===== config.mk =====
export PLATFORM = ihp-sg13g2
export DESIGN_NAME = mem_arbiter
export DESIGN_NICKNAME = d
export VERILOG_FILES = /design/src/rtl/mem_arb_pkg.sv /design/src/rtl/mem_arb_select.sv /design/src/rtl/mem_arbiter.sv
export SDC_FILE = /design/constraint.sdc
export NUM_CORES = 1
export LEC_CHECK = 0
export ABC_AREA = 1
export BUFFER_PORTS_ARGS = -buffer_cell sg13g2_buf_2
export CORE_UTILIZATION = 46
export DETAILED_ROUTE_END_ITERATION = 8
export PLACE_DENSITY = 0.81
export SLEW_MARGIN = 20
export SYNTH_ARGS = -nofsm -noshare
export SYNTH_HDL_FRONTEND = slang
export SYNTH_SLANG_ARGS = --single-unit

===== constraint.sdc =====
create_clock -name clk_qzt -period 1 [get_ports clk_qzt]
set_input_delay 0.1 -clock clk_qzt [delete_from_list [all_inputs] [get_ports clk_qzt]]
set_output_delay 0.1 -clock clk_qzt [all_outputs]
set_load 0.005 [all_outputs]

===== src/rtl/mem_arb_pkg.sv =====
// Shared types and constants for the CPU/loader RAM arbiter.
package mem_arb_pkg;

  typedef logic [1:0] state_t;

  localparam state_t IDLE   = 2'd0;
  localparam state_t ACCESS = 2'd1;
  localparam state_t WAIT   = 2'd2;
  localparam state_t DONE   = 2'd3;

  localparam logic REQ_CPU = 1'b0;
  localparam logic REQ_LDR = 1'b1;

  localparam int RAM_LAT_MIN = 1;
  localparam int RAM_LAT_MAX = 15;

  function automatic bit ram_lat_ok(input int lat);
    return (lat >= RAM_LAT_MIN) && (lat <= RAM_LAT_MAX);
  endfunction

endpackage


===== src/rtl/mem_arb_select.sv =====
// Winner pick between CPU and loader requests.
// MEM_ARB_RR_EN: ties go to the requester not granted last; otherwise the loader wins ties.
module mem_arb_select
  import mem_arb_pkg::*;
(
  input  logic cpu_req,
  input  logic ldr_req,
  input  logic rr_last,
  output logic grant_valid,
  output logic grant_id
);

  always_comb begin
    grant_valid = cpu_req | ldr_req;
    grant_id    = ldr_req ? REQ_LDR : REQ_CPU;
`ifdef MEM_ARB_RR_EN
    if (cpu_req && ldr_req) begin
      grant_id = ~rr_last;
    end
`endif
  end

`ifndef MEM_ARB_RR_EN
  logic unused_rr_last;
  assign unused_rr_last = rr_last;
`endif

endmodule


===== src/rtl/mem_arbiter.sv =====
// Shares one RAM between CPU core and program loader, one access in flight at a time.
// Build option MEM_ARB_RR_EN enables round-robin tie-breaking (default: loader-first).
module mem_arbiter
  import mem_arb_pkg::*;
#(
  parameter int AW      = 8,
  parameter int DW      = 8,
  parameter int RAM_LAT = 1
) (
  input  logic          clk_qzt,
  input  logic          reset,
  input  logic          cpu_req,
  input  logic          cpu_we,
  input  logic [AW-1:0] cpu_addr,
  input  logic [DW-1:0] cpu_wdata,
  output logic          cpu_ack,
  output logic [DW-1:0] cpu_rdata,
  input  logic          ldr_req,
  input  logic          ldr_we,
  input  logic [AW-1:0] ldr_addr,
  input  logic [DW-1:0] ldr_wdata,
  output logic          ldr_ack,
  output logic [DW-1:0] ldr_rdata,
  output logic [AW-1:0] ram_addr,
  output logic [DW-1:0] ram_wdata,
  output logic          ram_we,
  input  logic [DW-1:0] ram_rdata,
  output logic          cpu_hold,
  output logic          busy
);

  localparam int CW = 4;

  if (!ram_lat_ok(RAM_LAT)) begin : g_bad_lat
    $error("mem_arbiter: RAM_LAT must be within 1..15");
  end

  state_t          state_q, state_d;
  logic            winner_q, winner_d;
  logic            we_q, we_d;
  logic [AW-1:0]   addr_q, addr_d;
  logic [DW-1:0]   wdata_q, wdata_d;
  logic [CW-1:0]   cnt_q, cnt_d;
  logic [DW-1:0]   cpu_rdata_q, cpu_rdata_d;
  logic [DW-1:0]   ldr_rdata_q, ldr_rdata_d;
  logic            grant_valid, grant_id, rr_last;

  mem_arb_select u_select (
    .cpu_req     (cpu_req),
    .ldr_req     (ldr_req),
    .rr_last     (rr_last),
    .grant_valid (grant_valid),
    .grant_id    (grant_id)
  );

`ifdef MEM_ARB_RR_EN
  logic rr_last_q, rr_last_d;

  assign rr_last_d = (state_q == DONE) ? winner_q : rr_last_q;
  assign rr_last   = rr_last_q;

  always_ff @(posedge clk_qzt) begin
    if (reset) rr_last_q <= REQ_CPU;
    else       rr_last_q <= rr_last_d;
  end
`else
  assign rr_last = REQ_CPU;
`endif

  always_ff @(posedge clk_qzt) begin
    if (reset) begin
      state_q     <= IDLE;
      winner_q    <= REQ_CPU;
      we_q        <= 1'b0;
      addr_q      <= '0;
      wdata_q     <= '0;
      cnt_q       <= '0;
      cpu_rdata_q <= '0;
      ldr_rdata_q <= '0;
    end else begin
      state_q     <= state_d;
      winner_q    <= winner_d;
      we_q        <= we_d;
      addr_q      <= addr_d;
      wdata_q     <= wdata_d;
      cnt_q       <= cnt_d;
      cpu_rdata_q <= cpu_rdata_d;
      ldr_rdata_q <= ldr_rdata_d;
    end
  end

  // WAIT spans RAM_LAT cycles; its last cycle is where ram_rdata for the access is valid.
  always_comb begin
    state_d     = state_q;
    winner_d    = winner_q;
    we_d        = we_q;
    addr_d      = addr_q;
    wdata_d     = wdata_q;
    cnt_d       = cnt_q;
    cpu_rdata_d = cpu_rdata_q;
    ldr_rdata_d = ldr_rdata_q;
    case (state_q)
      IDLE: begin
        if (grant_valid) begin
          state_d  = ACCESS;
          winner_d = grant_id;
          we_d     = (grant_id == REQ_LDR) ? ldr_we    : cpu_we;
          addr_d   = (grant_id == REQ_LDR) ? ldr_addr  : cpu_addr;
          wdata_d  = (grant_id == REQ_LDR) ? ldr_wdata : cpu_wdata;
        end
      end
      ACCESS: begin
        state_d = WAIT;
        cnt_d   = CW'(RAM_LAT - 1);
      end
      WAIT: begin
        if (cnt_q == '0) begin
          state_d = DONE;
          if (!we_q) begin
            if (winner_q == REQ_LDR) ldr_rdata_d = ram_rdata;
            else                     cpu_rdata_d = ram_rdata;
          end
        end else begin
          cnt_d = cnt_q - 1'b1;
        end
      end
      DONE:    state_d = IDLE;
      default: state_d = IDLE;
    endcase
  end

  always_comb begin
    busy      = (state_q != IDLE);
    ram_addr  = addr_q;
    ram_wdata = wdata_q;
    ram_we    = (state_q == ACCESS) && we_q;
    cpu_ack   = (state_q == DONE) && (winner_q == REQ_CPU);
    ldr_ack   = (state_q == DONE) && (winner_q == REQ_LDR);
    cpu_rdata = cpu_rdata_q;
    ldr_rdata = ldr_rdata_q;
    cpu_hold  = ldr_req || (busy && (winner_q == REQ_LDR));
  end

endmodule


==> results of run 1 <==
==> worst max-delay path, stage by stage, from the launching register on <==
cell and delay [ps]:
dfrbpq_2 220, inv_2 50, nor2_2 70, nand2_2 60
nor2_2 110, buf_2 120, buf_1 80, nand3_1 80
nand2_1 60, nor2b_2 30
==> power by group through the flow <==
stage | Clock, W | Combinational, W | Sequential (W)
CTS | 0.000694 | 0.000503 | 0.00237
detailed placement | 0 | 0.000499 | 0.00239
global route | 0.000753 | 0.000576 | 0.00238
floorplan | 0 | 0.000274 | 0.00238
finish | 0.000669 | 0.000517 | 0.00237
global placement | 0 | 0.000485 | 0.00239
==> final timing paths <==
check | endpoint | slack, ps | from
setup reg to reg | ldr_rdata[3] | -0.1 | state_q[1]
setup / recovery | ldr_rdata[3] | -0.1 | state_q[1]
hold / removal | winner_q | 50 | reset
hold reg to reg | cnt_q[3] | 300 | cnt_q[3]
==> cells by family after synthesis <==
family / Yosys count
buf+inv: 32
simple gates: 107
xor+xnor: 2
flops: 40
compound gates: 58
other cells: 1
==> metrics by stage <==
| step | setup TNS, ps | instances | worst slack (ps) |
|---|---|---|---|
| 2_1_floorplan | 0 | 279 | 51.3 |
| 4_1_cts | -4.12 | 383 | -4.12 |
| 6_report | -0.135 | 388 | -0.135 |
| 5_1_grt | -531 | 388 | -65.0 |
| 3_3_place_gp | 0 | 374 | 43.6 |
| 3_5_place_dp | -18.1 | 374 | -13.0 |
==> sequential cells by signal (all words and copies together), names as in the netlist <==
signal	count
ram_wdata	8
ram_addr	8
cpu_rdata	8
ldr_rdata	8
cnt_q	4
state_q	2
we_q	1
winner_q	1
==> layout make-up <==
type                       count  area (sq um)
inverter                      20           116
clock buffer                   9           131
sequential                    40          1970
multi-input combinational    167          1560
timing repair buffer         112          1010
tie                           40           290
fill                         417          2730
==> per-layer routing <==
metal   part of all wire [%]  routed length (um)  GRT usage, %  vias up
Metal1                     -                   -             -     1073
Metal2                    52                4210          18.4      780
Metal3                    45                3650          11.5       42
Metal4                   2.3                 189             0        2
Metal5                 0.099                   8             0        -
==> placed cells by master (no fill, tap or decap) <==
cell type / count
buf_2: 90
tiehi: 40
a21oi_1: 39
dfrbpq_1: 36
nand2_1: 23
buf_1: 20
nand3_1: 19
o21ai_1: 18
nor2b_1: 17
nand2b_1: 17
inv_1: 16
nor2b_2: 16
buf_4: 9
nor2_2: 5
inv_2: 4
dfrbpq_2: 4
nor3_1: 3
nor4_1: 3
nand2_2: 3
xnor2_1: 2
buf_8: 2
nor2_1: 1
a21o_1: 1
==> repair_timing <==
action	4_1_cts	5_1_grt
gates resized for setup	2	11
setup endpoints to repair	7	34
pin swaps	1	5
setup buffers	0	5
==> results.md, run 1 <==
- The area growth from synthesis to layout is 35.7%.
- The die outline area is around 16000 sq um.
- The switching component of the power is between 0.0006 and 0.0007 W.
- The post-DP HPWL is ~6600 um.
- The final critical-path share of the clock period is 100%.
- Combinational cells account for around 14% of the total power.
- The kind of end point of the critical path is a register.
- The XOR/XNOR share of the synthesized area is 0.776%.
- STA puts the critical path data required time at 1110 ps.
- IR analysis of the VDD net gives a maximum drop of 7470 uV.
- The total global-route track usage is 7.24%.
- The run finished, with violations left.
- Once detail routing completed, the nets flagged for antenna violations numbered 0.
- The fraction of the mapped netlist area in compound gates is 14.2%.
- The number of hold violations in the final report is 0.
- Synthesis inferred 40 register bits.
- In the final layout, the share of cells above drive strength 1 is roughly a third.
- Internal power comes to a little under 0.003 W.
- The routability-driven placement congestion ratio is 0.581.
- Power spread over the standard cell area amounts to 701 nW/um^2.
- The final-report max-slew violation count was 0.
- After detailed routing, the number of vias per cell comes to ~5.
- Summing the sequential cell areas from Yosys gives between 50% and 60% of the chip area.
- The worst relative slew slack is a little over nine tenths.
- In this run the static leakage power is 197 nW.
- On the final layout, the worst clock skew is 2.75 ps.
- The number of buffers created by CTS is 9.
- Counting distinct cell types in the post-synthesis netlist gives 21.
- dfrbpq_1 is the most common cell in the netlist.
- The most used flip-flop cell after synthesis is dfrbpq_1.
- The number of H-tree branching levels is 3.
- CTS saw 40 sinks.
- Cells fill ~65% of the core in the end.
- The net total in the final layout is roughly 440.
- The final reports fail on negative setup slack.
- The number of I/O pins is between 80 and 90.
- The setup slack after layout is -0.135 ps.
- Clock latency on the worst-skew pair, taken at its later pin, is around 220 ps.
- Data arrives at the worst endpoint at about 1100 ps.
- The power after layout is between 0.003 and 0.004 W.
- The number of well taps is 0.
- The core region is around 7800 sq um.
- In this run the cell area measured after placement is 4870 sq um.
- Entering global routing, the biggest net connects 9 pins.
- The number of antenna diodes in the final layout is 0.
- The clock passes through at most 2 buffers.
- Sorting the synthesized cells by area gives the leading types as dfrbpq_1, a21oi_1, nor2b_2.
- The initial antenna violation count is 0.
- The floorplan die height is around 130 um.
- After synthesis, the share of cell area in mux cells is 0%.
- The final routed DRC violation total is 0.
- The type of the worst setup path is register to register.
- Across the run, the number of max-cap violations was 0.
- The transition time at the pin with the least slew margin is about 160 ps.
- Setup violations remaining at the end of the flow were counted as 1.
- In this run the clock root is driven by a buf_4.
- The mapped cell area is 3740 sq um.
- The clock-pin transition on the worst setup and hold timing paths is 40 ps.
- TritonCTS built the clock tree.
- Counting instances, the worst hold path has a depth of 2.
- The routed design has 8060 um of wire.
- The routed via count is 1897.
- For this block, the initial DRC count from the detailed router was between 100 and 150.
- The floorplan has 23 rows.
- Averaged over all synthesized cells, the footprint is 15.6 sq um.
- The share of synthesized area in the top cell type comes to 52.4%.
- Of the total power, the share spent switching nets is 18.0%.
- Counting instances in the post-synthesis netlist gives the leading cell types as dfrbpq_1, a21oi_1, nand2_1.
- Global routing finished with a remaining overflow of 0.
- The number of warnings issued by yosys is 1.
- The routed design could run at a clock period as short as between 1000 and 1500 ps.
- The via count of the first global-routing pass is just under 2000.
- The number of cells on the worst reg-to-reg path is 9.
- In this run the horizontal extent of the chip is 125 um.
- The first TritonRoute pass finished after 4 iterations.
- The number of max-fanout violations in the final report is 0.
- The number of buffers inserted by port buffering is 82.
- Per report_power, the sequential group accounts for between 60% and 70% of the total.
- By area, the combinational part of the netlist is dominated by simple AND/OR/NAND/NOR gates.
- The critical path launch point type is a register.
- The final routed wire length divided by cell count is 20.8 um.
- The achievable clock frequency is ~1 GHz.
- Synthesis handed over a netlist of 240 instances.
- Across all hold checks on the routed design, the worst slack comes to about 47 ps.
- In this run, the clock network consumes around a fifth of the power.
- In this run the worst hold path is classified as primary input to register.
- The count of hold-fix buffers inserted at cts is 0.
- The peak fanout along the critical path is 4.
- The simple logic cell fraction of the synthesized area is 26.7%.
- The largest area contributor in the synthesized netlist is dfrbpq_1.
- The area of all placed cells without fillers is 5080 sq um.
- The starting utilization of the core area is between 40% and 50%.
- Setup repair after global routing could not meet its margin everywhere.
- The first global-routing pass estimated around 12000 um of wire.
Power figures use the tool's default switching activity.
==> run 2: changes to the inputs <==
--- a/config.mk
+++ b/config.mk
@@ -5,7 +5,6 @@
 export SDC_FILE = /design/constraint.sdc
 export NUM_CORES = 1
 export LEC_CHECK = 0
-export ABC_AREA = 1
 export BUFFER_PORTS_ARGS = -buffer_cell sg13g2_buf_2
 export CORE_UTILIZATION = 46
 export DETAILED_ROUTE_END_ITERATION = 8
==> constraint.sdc (replaced) <==
create_clock -name clk_qzt -period 0.9 [get_ports clk_qzt]
set_input_delay 0.09 -clock clk_qzt [delete_from_list [all_inputs] [get_ports clk_qzt]]
set_output_delay 0.09 -clock clk_qzt [all_outputs]
set_load 0.005 [all_outputs]
==> results.md, run 2 <==
- The final critical-path share of the clock period is 107% (+7.4 points).
- The standard cell core area is 7890 sq um (+1.1%).
- The fraction of final layout cells with drive strength greater than 1 is 36.7% (+2.5 points).
- In the post-synthesis netlist, the cell with the most instances is dfrbpq_1.
- The peak fanout along the critical path was 4 (unchanged).
- The number of maximum-capacitance violations is 0 (unchanged).
- The sink count of the clock tree is 40 (unchanged).
- The final routed wire length divided by cell count is 23.5 um (+13%).
- The number of DRC violations after detailed-routing iteration 0 is 214 (+81%).
- The slowest stage of the critical path is the or4_1 cell.
- The tree is rooted in a buf_4.
- The number of cell rows is 23 (unchanged).
- The clock skew is 4.93 ps (+2.18 ps).
- The maximum root-to-sink buffer count is 2 (unchanged).
- Setup repair after global routing could not meet its margin everywhere.
- The register area share after synthesis was 51.1% (-1.3 points).
- The setup slack after layout is -67.1 ps (-67.0 ps).
- The data arrival time of the critical path came to 1080 ps (-30 ps).
- The clock insertion delay at the later pin of the skew report is 230 ps (about the same).
- Traced cell by cell, the critical path runs through or4_1, nor4_2, buf_2, mux2_1.
- The number of register bits inferred by synthesis is 40 (unchanged).
- The total cell area at the placement stage is 5050 sq um (+3.7%).
- The final routed DRC violation total is 0 (unchanged).
- The tightest min-delay check is of the primary input to register type.
- Compared with the post-synthesis result, the final layout area differs by 43.1%.
- The number of warnings issued by yosys is 1 (unchanged).
- The area of all placed cells without fillers is 5490 sq um (+8.1%).
- The worst setup path is of the register to register kind.
- The largest total area in the synthesized netlist belongs to dfrbpq_1.
- The checks that failed: negative setup slack.
- The TritonCTS clock tree is built.
- The maximum resistive drop on vdd is 8550 uV (+14%).
- The run finished, with violations left.
- The post-synthesis cell count was 209 (-13%).
- The wire length of the first global-routing pass is 13100 um (+5.6%).
- The achievable clock frequency is 1.03 GHz (+3.4%).
- The largest net degree at the start of global routing is 9 (unchanged).
- The clock-pin transition on the worst setup and hold timing paths is 50 ps (about the same).
- The most used flip-flop cell after synthesis is dfrbpq_1.
- The number of buffer and inverter instances along the worst setup path is 1 (-2).
- The number of hold violations in the final report is 0 (unchanged).
- The count of non-filler cells in the finished layout is 373 (-3.9%).
- The data required time of the worst path was 1010 ps (-100 ps).
- The number of different library cells in the post-synthesis netlist is 28 (+33%).
- The mapped cell area is 3840 sq um (+2.6%).
- The die outline area came to 16000 sq um (+1.8%).
- The routed via count is 1983 (+4.5%).
- The leading cell type in the layout, fill and taps excluded is buf_2.
- Among cell families on the critical path, the largest total delay comes from simple AND/OR/NAND/NOR gates.
- The final design utilization came to 69.6% (+4.6 points).
- Ranked by total cell area, the synthesized netlist is headed by dfrbpq_1, mux2_1, nor3_1.
- The transition time at the pin with the least slew margin is 209 ps (+53.0 ps).
- The time the final worst path needs with I/O delays and setup came to 967 ps (-33.0 ps).
- The aggregate negative setup slack is -849 ps (-849 ps).
- The average vias per placed instance came to 5.32 (+8.7%).
- The post-DP HPWL was 6800 um (+2.8%).
- The number of setup violations in the final report was 16 (+15).
- The worst relative slew slack is 91.7% (-2.1 points).
- The total global-route track usage came to 7.56% (+0.32 points).
- The areal power density over the cells is 754 nW/um^2 (+7.5%).
- The number of I/O pins is 83 (unchanged).
- The count of hold-fix buffers inserted at cts is 0 (unchanged).
- The number of max-fanout violations in the final report was 0 (unchanged).
- The critical path launch point type is a register.
- Counting instances in the post-synthesis netlist gives the leading cell types as dfrbpq_1, mux2_1, nor3_1.
- The routed wire length came to 8760 um (+8.7%).
- The net total in the final layout is 415 (-4.8%).
- The number of H-tree branching levels is 3 (unchanged).
- The synthesized area per cell came to 18.4 sq um (+18%).
- The number of buffers inserted by port buffering came to 82 (unchanged).
- The count of antenna diodes in the layout is 0 (unchanged).
- The via count of the first global-routing pass is 2088 (+5.0%).
- The number of buffers created by CTS is 9 (unchanged).
- The floorplan die height is 126 um (+0.92%).
- The number of well taps was 0 (unchanged).
- The routability-driven placement congestion ratio was 0.553 (-4.8%).
- The library cells used most frequently in the layout, excluding fill and tap cells, are buf_2, tiehi, dfrbpq_1.
- The setup slack at placement came to -92.4 ps (-79.5 ps).
- The worst setup path is captured at a register.
- The static leakage was 190 nW (-3.4%).
- The detailed-router iteration count before antenna repair is 4 (unchanged).
- The top-area cell type share of the netlist area was 51.1% (-1.3 points).
- The starting utilization of the core area came to 48.7% (+0.71 points).
- The final-report max-slew violation count is 0 (unchanged).
- The worst stage delay on the critical path was 220 ps (about the same).
- The total global routing overflow came to 0 (unchanged).
- The count of placed standard cells including taps is 349 (-6.7%).
- The width of the die is 126 um (+0.92%).
- The number of antenna-violating nets in the routed design was 0 (unchanged).
- The initial antenna violation count is 0 (unchanged).
[run 2: changes by cell type in the layout (fill, tap and decap cells not counted), sizes merged, moves of 8 or more]
cell,previous run,this run
a21oi,39,21
o21ai,18,2
inv,20,4
buf,121,142
nor2b,33,25
mux2,0,34
nand2,26,2
nor3,3,34
nand3,19,2
nand2b,17,2
[run 2: final cells by class]
class,count,area [sq um]
multi-input combinational,147,1820
timing repair buffer,127,1220
sequential,40,1970
tie,40,290
clock buffer,15,174
fill,355,2400
inverter,4,23.6
[run 2: path summary, 6_finish.rpt]
check	slack, ps	to	startpoint	depth (start not counted)
worst max-delay path	-70	cpu_rdata[0]	cnt_q[2]	4
worst min-delay path	130	cpu_rdata[7]	ram_rdata[7]	3
worst max register to register	-70	cpu_rdata[0]	cnt_q[2]	4
worst min register to register	290	ram_wdata[2]	ram_wdata[2]	2
[run 2: logic make-up (layout without fill, tap and decap cells)]
logic type      count (synthesis)  in the layout  synth area share [%]
compound gates                 25             25                  6.05
buf+inv                        21            146                  4.68
flops                          40             40                  51.1
mux                            34             34                  16.1
other cells                     1             40                 0.189
simple gates                   88             88                  21.9
[run 2: metrics by stage]
| step | hold WS, ps | power [W] |
|---|---|---|
| global placement | 281 | 0.00318 |
| floorplan | 251 | 0.00293 |
| CTS | 124 | 0.00406 |
| global route | 120 | 0.00429 |
| detailed placement | 283 | 0.00320 |
| finish | 132 | 0.00414 |
[run 2: what timing repair did]
item	4_1_cts	5_1_grt
cloned	0	0
setup buffers	2	7
pin swaps	4	8
resized for setup	8	26
setup endpoints to repair	38	35
[run 2: metal layers]
metal,track usage [%],share of wire [%],wire (um),up-vias
Metal2,20.4,57,4950,889
Metal4,0.120,3.2,281,0
Metal1,-,-,-,1050
Metal3,10.9,40,3520,44
Metal5,0,0,0,-
[run 2: where the power goes]
group | internal (W) | switching [W]
logic | 0.000370 | 0.000307
clock network | 0.000441 | 0.000418
registers | 0.00255 | 0.0000471
total | 0.00336 | 0.000772
[run 2: worst reg2reg max path, stage by stage, from the launching register on]
cell and delay [ps]:
dfrbpq_2 190, or4_1 220, nor4_2 120, buf_2 150
mux2_1 180
==> run 3: changes to the inputs <==
==> constraint.sdc (replaced) <==
create_clock -name clk_qzt -period 0.9 [get_ports clk_qzt]
set_input_delay 0.09 -clock clk_qzt [delete_from_list [all_inputs] [get_ports clk_qzt]]
set_output_delay 0.09 -clock clk_qzt [all_outputs]
set_load 0.1 [all_outputs]
==> results.md, run 3 (same netlist as run 2, synthesis figures left out) <==
- The root buffer cell is buf_4.
- The count of non-filler cells in the finished layout was 367 (-1.6%).
- The endpoint identified for the worst register-to-register timing path is ldr_rdata[0].
- The post-DP HPWL is 6620 um (-2.6%).
- The fraction of final layout cells with drive strength greater than 1 came to 43.1% (+6.3 points).
- The time the final worst path needs with I/O delays and setup is 950 ps (-17.5 ps).
- The maximum resistive drop on vdd is 5230 uV (-39%).
- The Metal3 global-route usage was 11.4% (+0.41 points).
- The critical path in this run is classified as register to output port.
- The kind of end point of the critical path is an output port.
- The total global routing overflow is 0 (unchanged).
- The reg-to-reg setup timing slack is -40 ps (+30 ps).
- The checks that failed: negative setup slack.
- The run finished, with violations left.
- The width of the die is 126 um (unchanged).
- The starting utilization of the core area is 48.7% (unchanged).
- The total global-route track usage is 7.43% (-0.13 points).
- The critical path ends at cpu_hold.
- The number of setup violations in the final report came to 19 (+3).
- In this run the critical register-to-register path is launched from cnt_q[2].
- The count of placed standard cells including taps is 346 (-0.86%).
- The number of buffers inserted by port buffering is 82 (unchanged).
- The standard cell core area is 7890 sq um (unchanged).
- The routed wire length is 8690 um (-0.79%).
- The final routed wire length divided by cell count is 23.7 um (+0.83%).
- The number of antenna-violating nets in the routed design is 0 (unchanged).
- The largest net degree at the start of global routing came to 9 (unchanged).
- The routability-driven placement congestion ratio came to 0.566 (+2.4%).
- The number of maximum-capacitance violations is 0 (unchanged).
- The detailed-router iteration count before antenna repair is 4 (unchanged).
- In the layout the commonest cells are buf_2, tiehi, dfrbpq_1.
- The number of H-tree branching levels is 3 (unchanged).
- The Metal4 track demand over resource in global routing is 0.150% (+0.030 points).
- The area growth from synthesis to layout is 47.8%.
- The final critical-path share of the clock period came to 106% (-1.9 points).
- The class of the tightest hold or removal check is primary input to register.
- The data arrival time of the critical path is 860 ps (-220 ps).
- The leading cell type in the layout, fill and taps excluded is buf_2.
- The areal power density over the cells is 812 nW/um^2 (+7.8%).
- The number of I/O pins is 83 (unchanged).
- The final design utilization is 71.9% (+2.3 points).
- The final-report max-slew violation count is 0 (unchanged).
- The number of DRC violations after detailed-routing iteration 0 is 107 (-50%).
- The number of hold violations in the final report is 0 (unchanged).
- The static leakage is 184 nW (-3.4%).
- The number of well taps is 0 (unchanged).
- The average vias per placed instance is 5.52 (+3.8%).
- Setup repair after global routing could not meet its margin everywhere.
- The sink count of the clock tree came to 40 (unchanged).
- The routed via count is 2026 (+2.2%).
- The number of cell rows is 23 (unchanged).
- The length in cells of the worst reg-to-reg path was 4 (unchanged).
- The via count of the first global-routing pass came to 2154 (+3.2%).
- The achievable clock frequency came to 1.05 GHz (+1.8%).
- The clock insertion delay at the later pin of the skew report is 230 ps (about the same).
- The wire length of the first global-routing pass is 13000 um (-0.66%).
- The net total in the final layout is 409 (-1.4%).
- The clock-pin transition on the worst setup and hold timing paths is 40 ps (about the same).
- The worst setup path is launched from a register.
- The number of buffers created by CTS is 9 (unchanged).
- The worst hold-check slack was 105 ps (-27.5 ps).
- The floorplan die height is 126 um (unchanged).
- The maximum root-to-sink buffer count came to 2 (unchanged).
- The transition time at the pin with the least slew margin is 224 ps (+15.7 ps).
- The count of antenna diodes in the layout came to 0 (unchanged).
- The worst relative slew slack is 91.0% (-0.63 points).
- The number of max-fanout violations in the final report is 0 (unchanged).
- The Metal2 global-route usage is 19.2% (-1.2 points).
- The clock skew is 4.46 ps (-0.478 ps).
- The final routed DRC violation total is 0 (unchanged).
- The die outline area is 16000 sq um (unchanged).
- The peak fanout along the critical path is 4 (unchanged).
- The initial antenna violation count was 0 (unchanged).
- After global routing, the most crowded layer is Metal2.
- The TritonCTS clock tree is built.
- The count of hold-fix buffers inserted at cts is 0 (unchanged).
- The data required time of the worst path was 810 ps (-200 ps).
- The setup slack after layout is -49.6 ps (+17.5 ps).
- The critical path starts at state_q[0].
-- run 3: cell count changes in the layout (fill, tap and decap cells not counted), moves of 2 or more --
cell,before,now
buf_1,32,23
buf_8,7,10
nor3_2,14,19
buf_2,92,89
buf_16,0,2
a21oi_1,21,13
nor3_1,20,15
a21oi_2,0,8
-- run 3: metrics by stage --
step	total power (W)	setup WS [ps]	TNS, ps	area, sq um
floorplan	0.00334	-190	-1600	4150
global placement	0.00362	-32.7	-333	5110
detailed placement	0.00363	-53.6	-604	5110
CTS	0.00451	-52.0	-577	5410
global route	0.00477	-119	-1990	5670
finish	0.00461	-49.6	-592	5670
-- run 3: power by group --
group / internal (W) / switching, W / total [W]
clock: 0.000441 / 0.000412 / 0.000854
sequential: 0.00256 / 0.0000510 / 0.00261
combinational: 0.000424 / 0.000722 / 0.00115
-- run 3: per-layer routing --
metal / wire (um) / vias to the layer above / share of wire (%)
Metal1: - / 1035 / -
Metal5: 18 / - / 0.21
Metal3: 3710 / 47 / 43
Metal2: 4720 / 942 / 54
Metal4: 233 / 2 / 2.7
-- run 3: layout make-up --
type,instances,area (sq um)
timing repair buffer,121,1300
fill,347,2220
clock buffer,15,174
multi-input combinational,147,1910
inverter,4,23.6
tie,40,290
sequential,40,1970
-- run 3: critical path, stage by stage, from the launching register on --
cell and delay [ps]:
dfrbpq_2 210, nor2_2 100, inv_2 60, a21o_2 160, buf_16 100
-- run 3: worst min-delay path by stage --
stage,from,endpoint,cells past startpoint
2_1_floorplan,cnt_q[3],cnt_q[3],1
3_3_place_gp,ram_wdata[3],ram_wdata[3],2
3_5_place_dp,ram_wdata[0],ram_wdata[0],2
4_1_cts,ldr_req,winner_q,3
5_1_grt,ldr_req,winner_q,3
6_report,ldr_req,winner_q,3
-- run 3: what timing repair did --
item | CTS | global route
pin swaps | 4 | 7
gates cloned | 0 | 0
setup buffers | 6 | 1
setup endpoints to repair | 21 | 36
gates resized for setup | 15 | 42
hold endpoints to repair | 0 | 0
